<file path="config.mk">
export PLATFORM = asap7
export DESIGN_NAME = ula_mdu
export DESIGN_NICKNAME = d
export VERILOG_FILES = /design/src/rtl/ula_mdu.sv
export SDC_FILE = /design/constraint.sdc
export NUM_CORES = 1
export LEC_CHECK = 0
export BUFFER_PORTS_ARGS = -buffer_cell BUFx2_ASAP7_75t_R
export CAP_MARGIN = 25
export CORE_MARGIN = 1
export CORE_UTILIZATION = 45
export CORNER = BC
export DETAILED_ROUTE_END_ITERATION = 12
export SETUP_SLACK_MARGIN = 20.0
export SYNTH_ARGS = -nofsm -noshare
export SYNTH_HDL_FRONTEND = slang
export SYNTH_SLANG_ARGS = --single-unit
</file>
<file path="constraint.sdc">
# times in ps, capacitances in fF
create_clock -name clock -period 810 [get_ports clock]
set_clock_uncertainty 10 [all_clocks]
set_input_delay 40.5 -clock clock [delete_from_list [all_inputs] [get_ports clock]]
set_output_delay 40.5 -clock clock [all_outputs]
set_load 5 [all_outputs]
</file>
<file path="src/rtl/ula_mdu.sv">
// ============================================================================
// Module  : ula_mdu
// Brief   : Iterative RV M-extension multiply/divide unit (shift-add multiply,
//           restoring divide, one bit per cycle) with ready/valid handshakes.
//           Define MDU_WORD_OPS_EN to enable the W-variant ops via the word port.
// Revision: 1.0
// ============================================================================
`default_nettype none

module ula_mdu #(
    parameter int N = 16
) (
    input  logic         clock,
    input  logic         reset,
    input  logic [N-1:0] A,
    input  logic [N-1:0] B,
    input  logic [2:0]   seletor,
    input  logic         word,
    input  logic         flush,
    input  logic         in_valid,
    output logic         in_ready,
    output logic         out_valid,
    input  logic         out_ready,
    output logic [N-1:0] Y,
    output logic         div_by_zero,
    output logic         zero
);

    localparam int            c_H      = N / 2;
    localparam int            c_CW     = $clog2(N + 1);
    localparam logic [c_CW-1:0] c_ITER_N = c_CW'(N);
    localparam logic [c_CW-1:0] c_ITER_H = c_CW'(N / 2);

    typedef enum logic [1:0] {
        S_IDLE = 2'd0,
        S_BUSY = 2'd1,
        S_DONE = 2'd2
    } state_t;

    state_t          r_state;
    logic            r_in_ready, r_out_valid, r_dbz, r_zero;
    logic [N-1:0]    r_y;
    logic [2*N-1:0]  r_acc;
    logic [2*N-1:0]  r_mcand;
    logic [N-1:0]    r_opb;
    logic [c_CW-1:0] r_cnt;
    logic [2:0]      r_op;
    logic            r_word, r_qneg, r_rneg, r_fast, r_fast_dbz;
    logic [N-1:0]    r_fast_res;

    logic w_word;
`ifdef MDU_WORD_OPS_EN
    assign w_word = word;
`else
    logic w_unused_word;
    assign w_word        = 1'b0;
    assign w_unused_word = word;
`endif

    // Operand conditioning at the accept edge: extension, signs, magnitudes, fast path.
    logic         w_is_div, w_a_sgn_op, w_b_sgn_op, w_sa, w_sb;
    logic         w_b_zero, w_ovf, w_fast;
    logic [N-1:0] w_a_ext, w_b_ext, w_a_mag, w_b_mag, w_a_res, w_fast_res;

    assign w_is_div   = seletor[2];
    assign w_a_sgn_op = seletor[2] ? ~seletor[0] : (seletor[1:0] != 2'b11);
    assign w_b_sgn_op = seletor[2] ? ~seletor[0] : ~seletor[1];
    assign w_a_ext    = w_word ? {{c_H{w_a_sgn_op & A[c_H-1]}}, A[c_H-1:0]} : A;
    assign w_b_ext    = w_word ? {{c_H{w_b_sgn_op & B[c_H-1]}}, B[c_H-1:0]} : B;
    assign w_sa       = w_a_sgn_op & w_a_ext[N-1];
    assign w_sb       = w_b_sgn_op & w_b_ext[N-1];
    assign w_a_mag    = w_sa ? (~w_a_ext + 1'b1) : w_a_ext;
    assign w_b_mag    = w_sb ? (~w_b_ext + 1'b1) : w_b_ext;
    assign w_b_zero   = (w_b_ext == '0);
    assign w_ovf      = w_is_div & w_a_sgn_op & (w_word
                        ? (A[c_H-1:0] == {1'b1, {(c_H-1){1'b0}}}) && (B[c_H-1:0] == {c_H{1'b1}})
                        : (A == {1'b1, {(N-1){1'b0}}}) && (B == {N{1'b1}}));
    assign w_fast     = w_is_div & (w_b_zero | w_ovf);
    assign w_a_res    = w_word ? {{c_H{A[c_H-1]}}, A[c_H-1:0]} : A;
    assign w_fast_res = w_b_zero ? (seletor[1] ? w_a_res : {N{1'b1}})
                                 : (seletor[1] ? {N{1'b0}} : w_a_res);

    // One restoring-division step on {remainder, dividend/quotient}.
    logic [N:0] w_rem_sh, w_rem_sub;
    logic       w_ge;
    assign w_rem_sh  = {r_acc[2*N-1:N], r_acc[N-1]};
    assign w_rem_sub = w_rem_sh - {1'b0, r_opb};
    assign w_ge      = ~w_rem_sub[N];

    // Sign fix-up and result selection.
    logic [2*N-1:0] w_prod;
    logic [N-1:0]   w_quo, w_rem, w_res_n, w_result;
    assign w_prod   = r_qneg ? (~r_acc + 1'b1) : r_acc;
    assign w_quo    = r_qneg ? (~r_acc[N-1:0] + 1'b1) : r_acc[N-1:0];
    assign w_rem    = r_rneg ? (~r_acc[2*N-1:N] + 1'b1) : r_acc[2*N-1:N];
    assign w_res_n  = r_op[2] ? (r_op[1] ? w_rem : w_quo)
                              : (((r_op[1:0] == 2'b00) || r_word) ? w_prod[N-1:0] : w_prod[2*N-1:N]);
    assign w_result = r_fast ? r_fast_res
                             : (r_word ? {{c_H{w_res_n[c_H-1]}}, w_res_n[c_H-1:0]} : w_res_n);

    always_ff @(posedge clock or posedge reset) begin
        if (reset) begin
            r_state     <= S_IDLE;
            r_in_ready  <= 1'b1;
            r_out_valid <= 1'b0;
            r_y         <= '0;
            r_dbz       <= 1'b0;
            r_zero      <= 1'b1;
            r_cnt       <= '0;
            r_acc       <= '0;
            r_mcand     <= '0;
            r_opb       <= '0;
            r_op        <= '0;
            r_word      <= 1'b0;
            r_qneg      <= 1'b0;
            r_rneg      <= 1'b0;
            r_fast      <= 1'b0;
            r_fast_dbz  <= 1'b0;
            r_fast_res  <= '0;
        end else if (flush) begin
            r_state     <= S_IDLE;
            r_in_ready  <= 1'b1;
            r_out_valid <= 1'b0;
        end else begin
            case (r_state)
                S_IDLE: begin
                    if (in_valid) begin
                        r_state    <= S_BUSY;
                        r_in_ready <= 1'b0;
                        r_op       <= seletor;
                        r_word     <= w_word;
                        r_qneg     <= w_sa ^ w_sb;
                        r_rneg     <= w_sa;
                        r_fast     <= w_fast;
                        r_fast_dbz <= w_is_div & w_b_zero;
                        r_fast_res <= w_fast_res;
                        r_mcand    <= {{N{1'b0}}, w_a_mag};
                        r_opb      <= w_b_mag;
                        r_cnt      <= w_fast ? '0 : (w_word ? c_ITER_H : c_ITER_N);
                        // Dividend sits at the top of the shift register so W ops need only N/2 steps.
                        if (!w_is_div)
                            r_acc <= '0;
                        else if (w_word)
                            r_acc <= {{N{1'b0}}, w_a_mag << c_H};
                        else
                            r_acc <= {{N{1'b0}}, w_a_mag};
                    end
                end
                S_BUSY: begin
                    if (r_cnt != '0) begin
                        r_cnt <= r_cnt - c_CW'(1);
                        if (r_op[2]) begin
                            r_acc <= {(w_ge ? w_rem_sub[N-1:0] : w_rem_sh[N-1:0]), r_acc[N-2:0], w_ge};
                        end else begin
                            if (r_opb[0])
                                r_acc <= r_acc + r_mcand;
                            r_mcand <= r_mcand << 1;
                            r_opb   <= r_opb >> 1;
                        end
                    end else begin
                        r_state     <= S_DONE;
                        r_out_valid <= 1'b1;
                        r_y         <= w_result;
                        r_dbz       <= r_fast_dbz;
                        r_zero      <= (w_result == '0);
                    end
                end
                S_DONE: begin
                    if (out_ready) begin
                        r_state     <= S_IDLE;
                        r_out_valid <= 1'b0;
                        r_in_ready  <= 1'b1;
                    end
                end
                default: begin
                    r_state     <= S_IDLE;
                    r_in_ready  <= 1'b1;
                    r_out_valid <= 1'b0;
                end
            endcase
        end
    end

    assign in_ready    = r_in_ready;
    assign out_valid   = r_out_valid;
    assign Y           = r_y;
    assign div_by_zero = r_dbz;
    assign zero        = r_zero;

endmodule

`default_nettype wire

</file>
Word-level counts from Yosys, hierarchy flattened
Cells that the tools add are included.

Output and inout bits: 20. Input bits: 41. Register bits: 130. Word-level logic and storage cells: 117.

Reductions and logical operators: 15. Mux-type cells: 46. Equality and inequality tests: 14. Bitwise gates (word level): 18. $add $sub $neg: 8.

Operators with widths (number): 16-bit 2-to-1 mux (16); 32-bit 2-to-1 mux (8); 32-bit case mux with 2 select lines (2); 16-bit by 1-bit adder with 16-bit output, second input constant (4); 16-bit inverter (4); 32-bit by 1-bit adder with 32-bit output, second input constant (1); 32-bit adder (1); 16-bit equality test, second input constant (2); 16-bit logical NOT (2); 32-bit inverter (1); 16-bit case mux with 2 select lines (1); 17-bit by 16-bit subtractor with 17-bit output (1); 5-bit 2-to-1 mux (3); 3-bit AND reduction (5); 2-bit inequality test, second input constant (6); 3-bit inequality test, second input constant (4); 5-bit case mux with 2 select lines (1); 5-bit AND reduction (2); 1-bit 2-to-1 mux (8); 2-bit 2-to-1 mux (4); 1-bit AND (6); 1-bit case mux with 3 select lines (2); 2-bit case mux with 3 select lines (1); 1-bit inverter (5); other kinds (10) (11).

Depth between registers and ports, before layout
Gate-level depths: netlist of run 1.

Depth in word-level cells: 9. Gate-level depth with buffers: 13. Depth with buffers taken out: 12.

Least setup slack after synthesis of run 1
OpenSTA, ideal clock, no wires.

Kind: flip-flop to flip-flop. Start point: register r_acc[0]. End point: register r_acc[28]. Buffers on the path: 1. Stages on the path, launching flop included: 14. Required time: 785.3 ps. Arrival time: 313.9 ps. Clock period less this slack: 338.6 ps. Slack: 471.4 ps. Library setup time: 14.7 ps. Path through: DFFASRHQNx1 -> BUFx2 -> NOR2x1 -> FAx1 -> MAJx2 -> MAJx2 -> OA211x2 -> OA22x2 -> OA21x2 -> OA21x2 -> XOR2x2 -> AND4x1 -> AO21x1 -> AO21x1.

Cells in the longest elaborated chain, start to end: 5.

RTL lines: start, declared (RTL line 43) `logic [2*N-1:0] r_acc;`; start signal, assigned (RTL line 144) `r_acc <= {{N{1'b0}}, w_a_mag << c_H};`; start signal, assigned (RTL line 146) `r_acc <= {{N{1'b0}}, w_a_mag};`; start signal, assigned (RTL line 153) `r_acc <= {(w_ge ? w_rem_sub[N-1:0] : w_rem_sh[N-1:0]), r_acc[N-2:0], w_ge};`; 32-bit adder (RTL line 156) `r_acc <= r_acc + r_mcand;`; 32-bit 2-to-1 mux (RTL line 155) `if (r_opb[0])`; 32-bit 2-to-1 mux (RTL line 152) `if (r_op[2]) begin`; 32-bit 2-to-1 mux (RTL line 150) `if (r_cnt != '0) begin`; 32-bit case mux with 2 select lines (RTL line 125) `case (r_state)`.

Every way passes these cells. The select of a mux whose other input is x is not followed. A chain may end at the register's enable or synchronous reset.

Worst setup path in the final report of run 1
Start point: register r_op[1]. End point: register r_zero (netlist: zero).

Cells in the longest elaborated chain, start to end: 5. Elaborated cells on any way between the ends: 6. Those cells by class: mux (4); reduce/logical (2).

RTL lines: start, declared (RTL line 47) `logic [2:0] r_op;`; start signal, assigned (RTL line 130) `r_op <= seletor;`; 2-bit logical NOT (RTL line 97) `: (((r_op[1:0] == 2'b00) || r_word) ? w_prod[N-1:0] : w_prod[2*N-1:N]);`; 16-bit 2-to-1 mux (RTL line 97); 16-bit 2-to-1 mux (*) (RTL line 96) `assign w_res_n = r_op[2] ? (r_op[1] ? w_rem : w_quo)`; 16-bit 2-to-1 mux (*) (RTL line 98) `assign w_result = r_fast ? r_fast_res`; 16-bit logical NOT (*) (RTL line 165) `r_zero <= (w_result == '0);`; end signal, assigned (RTL line 165); end, declared (RTL line 41) `logic r_in_ready, r_out_valid, r_dbz, r_zero;`.

Mark *: on every way between the ends. The rest lies on a longest branch, timed or not.

==> key figures, run 1 <==
Worst setup path
  • Critical Path RT: 849 ps
  • Worst path max stage delay: 96 ps
  • Startpoint types: flop
  • Slowest-stage cell, CP: NAND2x1
  • Kind of critical path: reg -> reg
  • Cell Chain, Critical Path: NAND2x1, NAND2x1, OA211x2, OR4x1, AO21x1, OA211x2, OR5x1, OR5x1, OR5x1, OAI22x1
  • Most used cell, CP: OR5x1
  • CP Buf/Inv Count: 0
  • Crit. End Element: flop
  • Maximum fanout along the worst path: 24
  • Crit-path leading delay family: simple AND/OR/NAND/NOR gates
  • Worst Path Arrival: 493 ps

Placement
  • Setup WS pre-CTS: about 370 ps
  • Dpl hpwl: 3.59 mm
  • Routability Congestion: a little under 0.6
  • Buffers on Ports: 59

Routing
  • Wl on M2: 1.83 mm
  • M3 wire len: 2.36 mm
  • WL per Instance: 2.72 um
  • Post-DRT Antenna Nets: 0
  • Drt drc: 0
  • WL final: 4.72 mm
  • Max layer used: M5
  • Pre-antenna DRT Iters: 4
  • Vias: between 10000 and 15000
  • Initial DRC Count: between 300 and 400
  • DR WL M4: approximately 420 um
  • Via density: 8.29

Yosys
  • Synth cell count leaders: DFFASRHQNx1 (130), AO21x1 (124), NAND2x1 (108), BUFx2 (102), INVx1 (102)
  • Top-count cell post-synth: DFFASRHQNx1
  • Sequential share of the synthesized area: about a quarter
  • Synth top area cells: DFFASRHQNx1 (26%), XNOR2x2 (8.0%), AO21x1 (5.8%), OA21x2 (5.1%), NAND2x1 (5.0%)
  • Post-synth top area share: 26.3%
  • Ys flop type: DFFASRHQNx1
  • Avg Synthesized Cell Area: 0.129 um2
  • FF+latch count, synth: 130
  • Largest area contributor in the netlist: DFFASRHQNx1
  • Asr flop ratio synth: 100%
  • Synth unique cells: 54
  • Post-Syn Instances: 1455
  • Mapped cell area: 187 um2
  • Synth warn: 1

Timing
  • Fin Setup TNS: 0 ps
  • Slew headroom: between 30% and 40%
  • Unrepaired setup endpoints after global routing: no
  • Minimum clock period: 454 ps
  • Fmax: 2.20 GHz
  • Tcrit/Tclk final: roughly 56%
  • Endpoints failing hold: 0
  • Max-slew violation count: 0
  • Setup violators final: 0
  • Worst slew pin tran: 211 ps
  • Post-route setup slack: 356 ps

Power and ir drop
  • Power per cell area: approximately 13000 nW/um2
  • Flop pwr share: 23.5%
  • Switching Share: 43.7%
  • Maximum vdd ir drop: roughly 2900 uV
  • Clk pwr share: 10.3%
  • Internal power: 0.00142 W
  • NetSw: 0.00110 W
  • Overall Power: around 0.0025 W
  • Combinational share of power: 66.3%
  • P_leak: 121 nW

Die
  • DIE AREA: about 500 um2
  • Initial Util: 45.4%
  • Row count: between 70 and 80
  • IO Count: 61
  • Die extent in x: 22.4 um
  • Die height: 22.4 um
  • Placeable Area: approximately 410 um2

GRT
  • GR Overflow Total: 0
  • Pin count of the biggest net entering global routing: 58
  • GRT Total Usage: approximately 11%
  • First-pass GRT wire length: 7.14 mm
  • Vias in the first global route: 12400

Clocking
  • Clk buf depth: 2
  • Total CTS buffers: 17
  • Setup bufs post-CTS: 0
  • Clk pin slew, worst setup/hold paths: 13 ps
  • Clock insertion delay at the later pin of the skew report: 66 ps
  • Sink Count: 130
  • PostCTS Resize Cnt: 0
  • CTS tree: built
  • CTS Root Cell: BUFx4
  • H-Tree Depth: 4

Min path
  • Hold Path Class: in -> reg

Job
  • Max Cap Violations: 0

Layout
  • Layout area overhead: 6.33%
  • Layout cell share with drive strength beyond 1: 41.6%
  • Diodes inserted: 0
  • # nets final: 1615

Status
  • Status: completed
==> timing repair <==
| action | in CTS | in global routing |
|---|---|---|
| endpoints found under the hold margin | 31 | 1 |
| hold buffers | 24 | 1 |
| endpoints found under the setup margin | 0 | 0 |
==> stage by stage <==
stage          cell area [um2]  hold WS (ps)  util (%)  std cells
5_1_grt                    199         0.321      48.3       1735
2_1_floorplan              193          24.5         -       1584
4_1_cts                    199         0.895      48.3       1734
6_report                   199          4.65      48.3       1735
3_3_place_gp               192          27.7      46.6       1677
3_5_place_dp               192          28.2      46.7       1678
==> flip-flops by register name (all words and copies together), names as in the netlist <==
| name | cells |
|---|---|
| Y | 16 |
| div_by_zero | 1 |
| in_ready | 1 |
| out_valid | 1 |
| r_acc | 32 |
| r_cnt | 5 |
| r_fast | 1 |
| r_fast_dbz | 1 |
| r_fast_res | 16 |
| r_mcand | 32 |
| r_op | 3 |
| r_opb | 16 |
| r_qneg | 1 |
| r_rneg | 1 |
| r_state | 2 |
| zero | 1 |
==> worst min-delay path, stage by stage <==
cell	delay, ps
BUFx2	15
MAJx2	21
OA21x2	16
==> layout by cell type (no fill, tap or decap), types with 64 or more instances in the layout <==
cell and instances:
AND2x2 86, AO21x1 124, BUFx2 84, DFFASRHQNx1 130, INVx1 101, NAND2x1 108
OA211x2 64, OA21x2 93, TIEHIx1 130, XNOR2x2 94
==> cell families (layout without fill, tap and decap cells) <==
logic type | count (synthesis) | count (layout) | share of synthesized area, %
AOI/OAI and AO/OA | 440 | 440 | 26.6
xor gates and xnor gates | 148 | 148 | 12.7
adders and majority gates | 48 | 48 | 3.44
and+or+nand+nor | 465 | 465 | 23.2
other | 1 | 130 | 0.0234
buffers and inverters | 223 | 224 | 7.75
DFF | 130 | 130 | 26.3
==> metal layers <==
layer	vias to the layer above	GRT usage (%)
M7	-	0
M6	0	0
M5	0	2.65
M4	98	2.22
M3	870	22.9
M2	8183	27.1
M1	5228	-
==> power by group through the flow <==
stage	combinational [W]	sequential (W)	clock (W)
after detailed placement	0.00166	0.000593	0
after global placement	0.00165	0.000592	0
after CTS	0.00166	0.000588	0.000261
after global routing	0.00173	0.000601	0.000268
after floorplan	0.00165	0.000452	0
final	0.00167	0.000591	0.000258
==> layout make-up <==
type | count | area, um2
Fill cell | 2194 | 213
Clock inverter | 13 | 1.21
Inverter | 102 | 4.49
Sequential cell | 130 | 49.3
Clock buffer | 19 | 3.78
Tap cell | 150 | 4.37
Timing Repair Buffer | 90 | 6.88
Tie cell | 130 | 5.69
Multi-Input combinational cell | 1101 | 123
==> worst paths after layout <==
kind | endpoint | startpoint | slack, ps | cells after the start
max in group asynchronous | zero$_DFFE_PP1P_ | reset | 695 | 5
max | zero$_DFFE_PP1P_ | r_op[1]$_DFFE_PP0P_ | 356 | 10
min in group asynchronous | Y[2]$_DFFE_PP0P_ | reset | 8 | 5
min reg2reg | r_cnt[4]$_DFFE_PP0P_ | r_cnt[4]$_DFFE_PP0P_ | 28 | 1
min | r_fast_res[8]$_DFFE_PP0P_ | A[8] | 5 | 3
max reg2reg | zero$_DFFE_PP1P_ | r_op[1]$_DFFE_PP0P_ | 356 | 10
Note: power is estimated with default switching activity, not from simulation.
==> run 2: changes to the inputs <==
- PLACE_DENSITY: default -> 0.66
- clock period: 810 -> 370 ps (I/O delays scaled with it)
==> run 2 against run 1 <==
  * Core utilization grew 3.3 points
  * Critical path depth grew 2
  * Sequential share of layout area shrank 1.6 points
  * Final area grew 6.9%
  * Routed wire length grew 1.7%
  * Register-to-register slack lost 330 ps
  * Worst setup slack lost 330 ps
  * Flip-flop and latch count is the same
  * Largest cell class unchanged
==> key figures, run 2 (synthesis results as in run 1) <==
Status
  • Status: completed

Placement
  • Dpl hpwl: 3.72 mm
  • Routability Congestion: just over 0.6
  • Buffers on Ports: 59

Power and ir drop
  • Overall Power: 0.00574 W
  • Maximum vdd ir drop: 7660 uV
  • P_leak: about 130 nW
  • Power per cell area: approximately 27000 nW/um2

Die
  • Placeable Area: 412 um2
  • Initial Util: 45.4%
  • Die height: about 22 um
  • IO Count: 61
  • DIE AREA: 502 um2
  • Row count: 75
  • Die extent in x: 22.4 um

Worst setup path
  • Cell Chain, Critical Path: NOR2x1, FAx1, MAJx2, MAJx2, OA211x2, OA22x2, OA21x2, OA21x2, XOR2x2, AND4x1, AO21x1, AO21x1
  • Slowest-stage cell, CP: DFFASRHQNx1
  • Critical Path RT: just over 400 ps
  • Worst path max stage delay: 57 ps
  • Worst Path Arrival: 386 ps
  • Crit. End Element: flop
  • Maximum fanout along the worst path: 5
  • Kind of critical path: reg -> reg
  • Crit-path leading delay family: compound AO/OA/AOI/OAI gates
  • CP Buf/Inv Count: 0
  • Startpoint types: flop

Routing
  • WL final: 4.80 mm
  • WL per Instance: about 2.6 um
  • Pre-antenna DRT Iters: 4
  • Vias: 15200
  • DR WL M4: 457 um
  • Drt drc: 0
  • Post-DRT Antenna Nets: 0
  • M3 wire len: 2.44 mm
  • Via density: 8.07
  • Initial DRC Count: approximately 370
  • Wl on M2: 1.80 mm

GRT
  • First-pass GRT wire length: a little over 7 mm
  • GRT Total Usage: 11.4%
  • Pin count of the biggest net entering global routing: 51
  • GR Overflow Total: 0
  • Vias in the first global route: 13000

Timing
  • Slew headroom: about half
  • Minimum clock period: 347 ps
  • Max-slew violation count: 0
  • Endpoints failing hold: 0
  • Tcrit/Tclk final: 93.8%
  • Unrepaired setup endpoints after global routing: yes
  • Fmax: 2.88 GHz
  • Worst slew pin tran: 161 ps
  • Fin Setup TNS: 0 ps
  • Setup violators final: 0

Layout
  • Fin util: 51.6%
  • Commonest non-fill, non-tap cell in the layout: BUFx2
  • Diodes inserted: 0
  • Most frequent cells in the layout: BUFx2 (157), DFFASRHQNx1 (130), TIEHIx1 (130), AO21x1 (124), NAND2x1 (108)
  • # nets final: between 1500 and 2000
  • Largest regs: r_acc: 32 flops, r_mcand: 32 flops
  • Layout area overhead: 13.6%
  • Layout cell share with drive strength beyond 1: 46.5%

Clocking
  • Total CTS buffers: 17
  • PostCTS Resize Cnt: 0
  • Clk buf depth: 2
  • Clock insertion delay at the later pin of the skew report: about 69 ps
  • H-Tree Depth: 4
  • CTS tree: built
  • Sink Count: 130
  • CTS Root Cell: BUFx4
  • Clk pin slew, worst setup/hold paths: between 10 and 15 ps

Job
  • Max Cap Violations: 0

Min path
  • Hold Path Class: in -> reg
-- run 2: changes by cell type in the layout (fill, tap and decap cells not counted) --
cell          change
INVx3             -2
BUFx2            +73
BUFx3            +66
INVx4             -3
CKINVDCx5p33      +1
INVx5             -1
CKINVDCx6p67      +6
BUFx8             -1
BUFx6f            +6
-- run 2: through the flow --
| step | cell area (um2) | worst slack (ps) | cells | hold slack (ps) |
|---|---|---|---|---|
| after global routing | 213 | 18.0 | 1880 | 0.291 |
| after floorplan | 193 | 31.4 | 1584 | 2.53 |
| after CTS | 212 | 21.7 | 1869 | 0.00168 |
| after detailed placement | 198 | 25.1 | 1744 | 16.0 |
| final | 213 | 23.0 | 1880 | 2.83 |
| after global placement | 198 | 27.9 | 1743 | 15.8 |
-- run 2: final cells by class --
class	count	area, um2
Timing Repair Buffer	235	18.9
Sequential cell	130	49.3
Multi-Input combinational cell	1101	123
Clock inverter	14	3.12
Clock buffer	18	3.60
Tie cell	130	5.69
Inverter	102	4.49
Fill cell	2113	199
Tap cell	150	4.37
-- run 2: repair_timing --
action | 4_1_cts | 5_1_grt
hold endpoints to repair | 158 | 5
setup endpoints to repair | 0 | 10
hold buffers | 93 | 5
setup buffers | 0 | 6
-- run 2: final timing paths --
kind	slack, ps	to	start	cells past startpoint
max	23	r_acc[28]$_DFFE_PP0P_	r_acc[0]$_DFFE_PP0P_	12
min	3	r_fast_res[3]$_DFFE_PP0P_	A[3]	5
max reg2reg	23	r_acc[28]$_DFFE_PP0P_	r_acc[0]$_DFFE_PP0P_	12
min reg2reg	28	r_cnt[4]$_DFFE_PP0P_	r_cnt[4]$_DFFE_PP0P_	1
max in group asynchronous	282	r_opb[13]$_DFFE_PP0P_	reset	8
min in group asynchronous	10	Y[1]$_DFFE_PP0P_	reset	7
-- run 2: per-layer routing --
metal | track usage, % | vias to the layer above | part of all wire (%)
M1 | - | 5518 | -
M2 | 27.0 | 8547 | 37
M3 | 23.8 | 1008 | 51
M4 | 2.05 | 96 | 9.5
M5 | 2.29 | 0 | 2.1
M6 | 0 | 0 | 0
M7 | 0 | - | 0
-- run 2: power by group --
part	switching (W)	leakage, nW	total [W]	internal (W)
registers	0.000276	14.7	0.00107	0.000799
logic	0.00193	113	0.00407	0.00213
clock network	0.000284	4.78	0.000595	0.000311
total	0.00249	132	0.00574	0.00325
-- run 2: worst register-to-register path: stages, from the launching register on --
cell	delay, ps
DFFASRHQNx1	57
NOR2x1	19
FAx1	21
MAJx2	26
MAJx2	23
OA211x2	30
OA22x2	25
OA21x2	21
OA21x2	20
XOR2x2	26
AND4x1	22
AO21x1	13
AO21x1	13
==> run 3: changes to the inputs <==
- clock period: 370 -> 310 ps (I/O delays scaled with it)
==> run 3 against run 2 <==
  * The run now ends with setup timing unresolved
  * Register-to-register slack got worse by 46 ps
  * Global-route usage grew 0.71 points
  * Final cell count grew 8.5%
  * Clock power grew 11%
  * Worst hold slack worse by 0.25 ps
  * Maximum frequency rose by 4.1%
  * Combinational power up 39%
  * First-iteration DRC count down 5.4%
  * Routed wire length is 4.6% higher
==> key figures, run 3 (synthesis results as in run 1) <==
Status
  • Status: finished, violations left
  • Failing checks: setup timing

Die
  • Initial Util: 45.4%
  • Die extent in x: 22.4 um
  • Placeable Area: ~410 um2
  • IO Count: 61
  • DIE AREA: between 500 and 600 um2
  • Die height: 22.4 um
  • Row count: 75

Timing
  • Fmax: 3.00 GHz
  • WHS: around 2.6 ps
  • Tcrit/Tclk final: 108%
  • Slew headroom: 53.5%
  • Setup violators final: 19
  • Worst slew pin tran: approximately 150 ps
  • Minimum clock period: 333 ps
  • Post-route setup slack: -23.4 ps
  • Max-slew violation count: 0
  • Endpoints failing hold: 0
  • Unrepaired setup endpoints after global routing: yes

Layout
  • Largest regs: r_acc: 32 flops, r_mcand: 32 flops
  • Most frequent cells in the layout: BUFx3 (204), BUFx2 (154), DFFASRHQNx1 (130), TIEHIx1 (130), AO21x1 (122)
  • Layout area overhead: 21.3%
  • Layout cell share with drive strength beyond 1: roughly 50%
  • Area of the multi-input gates: 124 um2
  • Seq. cell area: 49.3 um2
  • Diodes inserted: 0
  • # nets final: roughly 1900
  • Commonest non-fill, non-tap cell in the layout: BUFx3
  • # fillers: 2153
  • Fin util: 55.1%

Placement
  • Buffers on Ports: 59
  • Dpl hpwl: 4.00 mm
  • Routability Congestion: between 0.6 and 0.7

Power and ir drop
  • Power per cell area: 33100 nW/um2
  • Switching Share: 41.3%
  • Maximum vdd ir drop: around 10000 uV
  • NetSw: just over 0.003 W
  • Combinational share of power: 75.3%
  • Flop pwr share: about 16%
  • Internal power: 0.00442 W
  • P_leak: 150 nW
  • Clk pwr share: roughly 8.8%

Worst setup path
  • Critical Path RT: 348 ps
  • Maximum fanout along the worst path: 8
  • Worst path max stage delay: 43 ps
  • Kind of critical path: reg -> reg
  • Cell Chain, Critical Path: BUFx3, AND5x2, AND3x4, BUFx6f, AO21x1, XNOR2x2, OA211x2, AO21x1, OR2x2, OR5x1, OR5x1, OAI22x1
  • Worst Path Arrival: 372 ps
  • Slowest-stage cell, CP: DFFASRHQNx1
  • Crit-path leading delay family: simple AND/OR/NAND/NOR gates
  • Reg2reg setup slack: -23 ps
  • CP Buf/Inv Count: 2
  • Crit. End Element: flop
  • Startpoint types: flop

Clocking
  • CTS Root Cell: BUFx4
  • Clock insertion delay at the later pin of the skew report: approximately 67 ps
  • H-Tree Depth: 4
  • Sink Count: 130
  • Clk pin slew, worst setup/hold paths: 12 ps
  • Total CTS buffers: 17
  • Clk buf depth: 2
  • CTS tree: built

GRT
  • GR Overflow Total: 0
  • Pin count of the biggest net entering global routing: 43
  • Vias in the first global route: around 14000
  • GRT Total Usage: 12.1%
  • First-pass GRT wire length: around 7.7 mm

Routing
  • Initial DRC Count: 353
  • Post-DRT Antenna Nets: 0
  • Drt drc: 0
  • WL per Instance: around 2.5 um
  • Vias: 15800
  • WL final: slightly above 5 mm
  • Via density: 7.77
  • Pre-antenna DRT Iters: 7

Job
  • Max Cap Violations: 0

Min path
  • Hold Path Class: in -> reg
run 3: cell types whose count changed in the layout (fill, tap and decap cells not counted), sizes merged:
| cell | delta |
|---|---|
| BUF | +160 |
| CKINVDC | -7 |
| INV | +4 |
| XNOR2 | +2 |
run 3: final cells by class:
cell class / instances / share of cell area (%)
Inverter: 102 / 1.99
Sequential cell: 130 / 21.7
Tie cell: 130 / 2.50
Multi-Input combinational cell: 1103 / 54.7
Tap cell: 150 / 1.92
Timing Repair Buffer: 392 / 15.1
Clock inverter: 11 / 0.423
Clock buffer: 21 / 1.73
run 3: through the flow:
stage	setup slack (ps)	cells	power (W)	cell area [um2]	TNS [ps]
2_1_floorplan	-19.3	1584	0.00552	194	-108
3_3_place_gp	-17.8	1882	0.00657	212	-79.1
3_5_place_dp	-19.7	1882	0.00659	212	-133
4_1_cts	-21.0	2022	0.00739	225	-171
5_1_grt	-28.9	2039	0.00774	227	-407
6_report	-23.4	2039	0.00752	227	-259
run 3: path summary, 6_finish.rpt:
path	startpoint	to	cells after the start
hold / removal	B[15]	r_opb[15]$_DFFE_PP0P_	5
setup / recovery	r_acc[0]$_DFFE_PP0P_	zero$_DFFE_PP1P_	12
setup reg to reg	r_acc[0]$_DFFE_PP0P_	zero$_DFFE_PP1P_	12
max in group asynchronous	reset	r_fast_res[3]$_DFFE_PP0P_	8
min in group asynchronous	reset	r_mcand[8]$_DFFE_PP0P_	7
hold reg to reg	Y[2]$_DFFE_PP0P_	Y[2]$_DFFE_PP0P_	1
run 3: power groups by stage:
| stage | clock [W] | sequential (W) | combinational [W] |
|---|---|---|---|
| finish | 0.000662 | 0.00120 | 0.00566 |
| detailed placement | 0 | 0.00121 | 0.00538 |
| floorplan | 0 | 0.00118 | 0.00434 |
| CTS | 0.000667 | 0.00120 | 0.00552 |
| global route | 0.000689 | 0.00121 | 0.00584 |
| global placement | 0 | 0.00121 | 0.00536 |
run 3: worst min-delay path: stages:
cell and delay, ps:
BUFx2 10, BUFx2 19, BUFx2 17, AO32x1 16
BUFx2 13
run 3: what timing repair did:
| action | 4_1_cts | 5_1_grt |
|---|---|---|
| resized for setup | 15 | 9 |
| hold buffers | 92 | 1 |
| pin swaps | 26 | 33 |
| hold endpoints to repair | 107 | 1 |
| endpoints found under the setup margin | 27 | 27 |
| setup buffers | 14 | 16 |
| gates cloned | 2 | 0 |
run 3: per-layer routing:
layer	wire (um)	vias to the layer above	GRT usage [%]	share of wire (%)
M1	-	5835	-	-
M2	1850	8850	28.9	37
M3	2540	1083	25.2	51
M4	547	77	2.41	11
M5	80	0	2.06	1.6
M6	0	0	0	0
M7	0	-	0	0
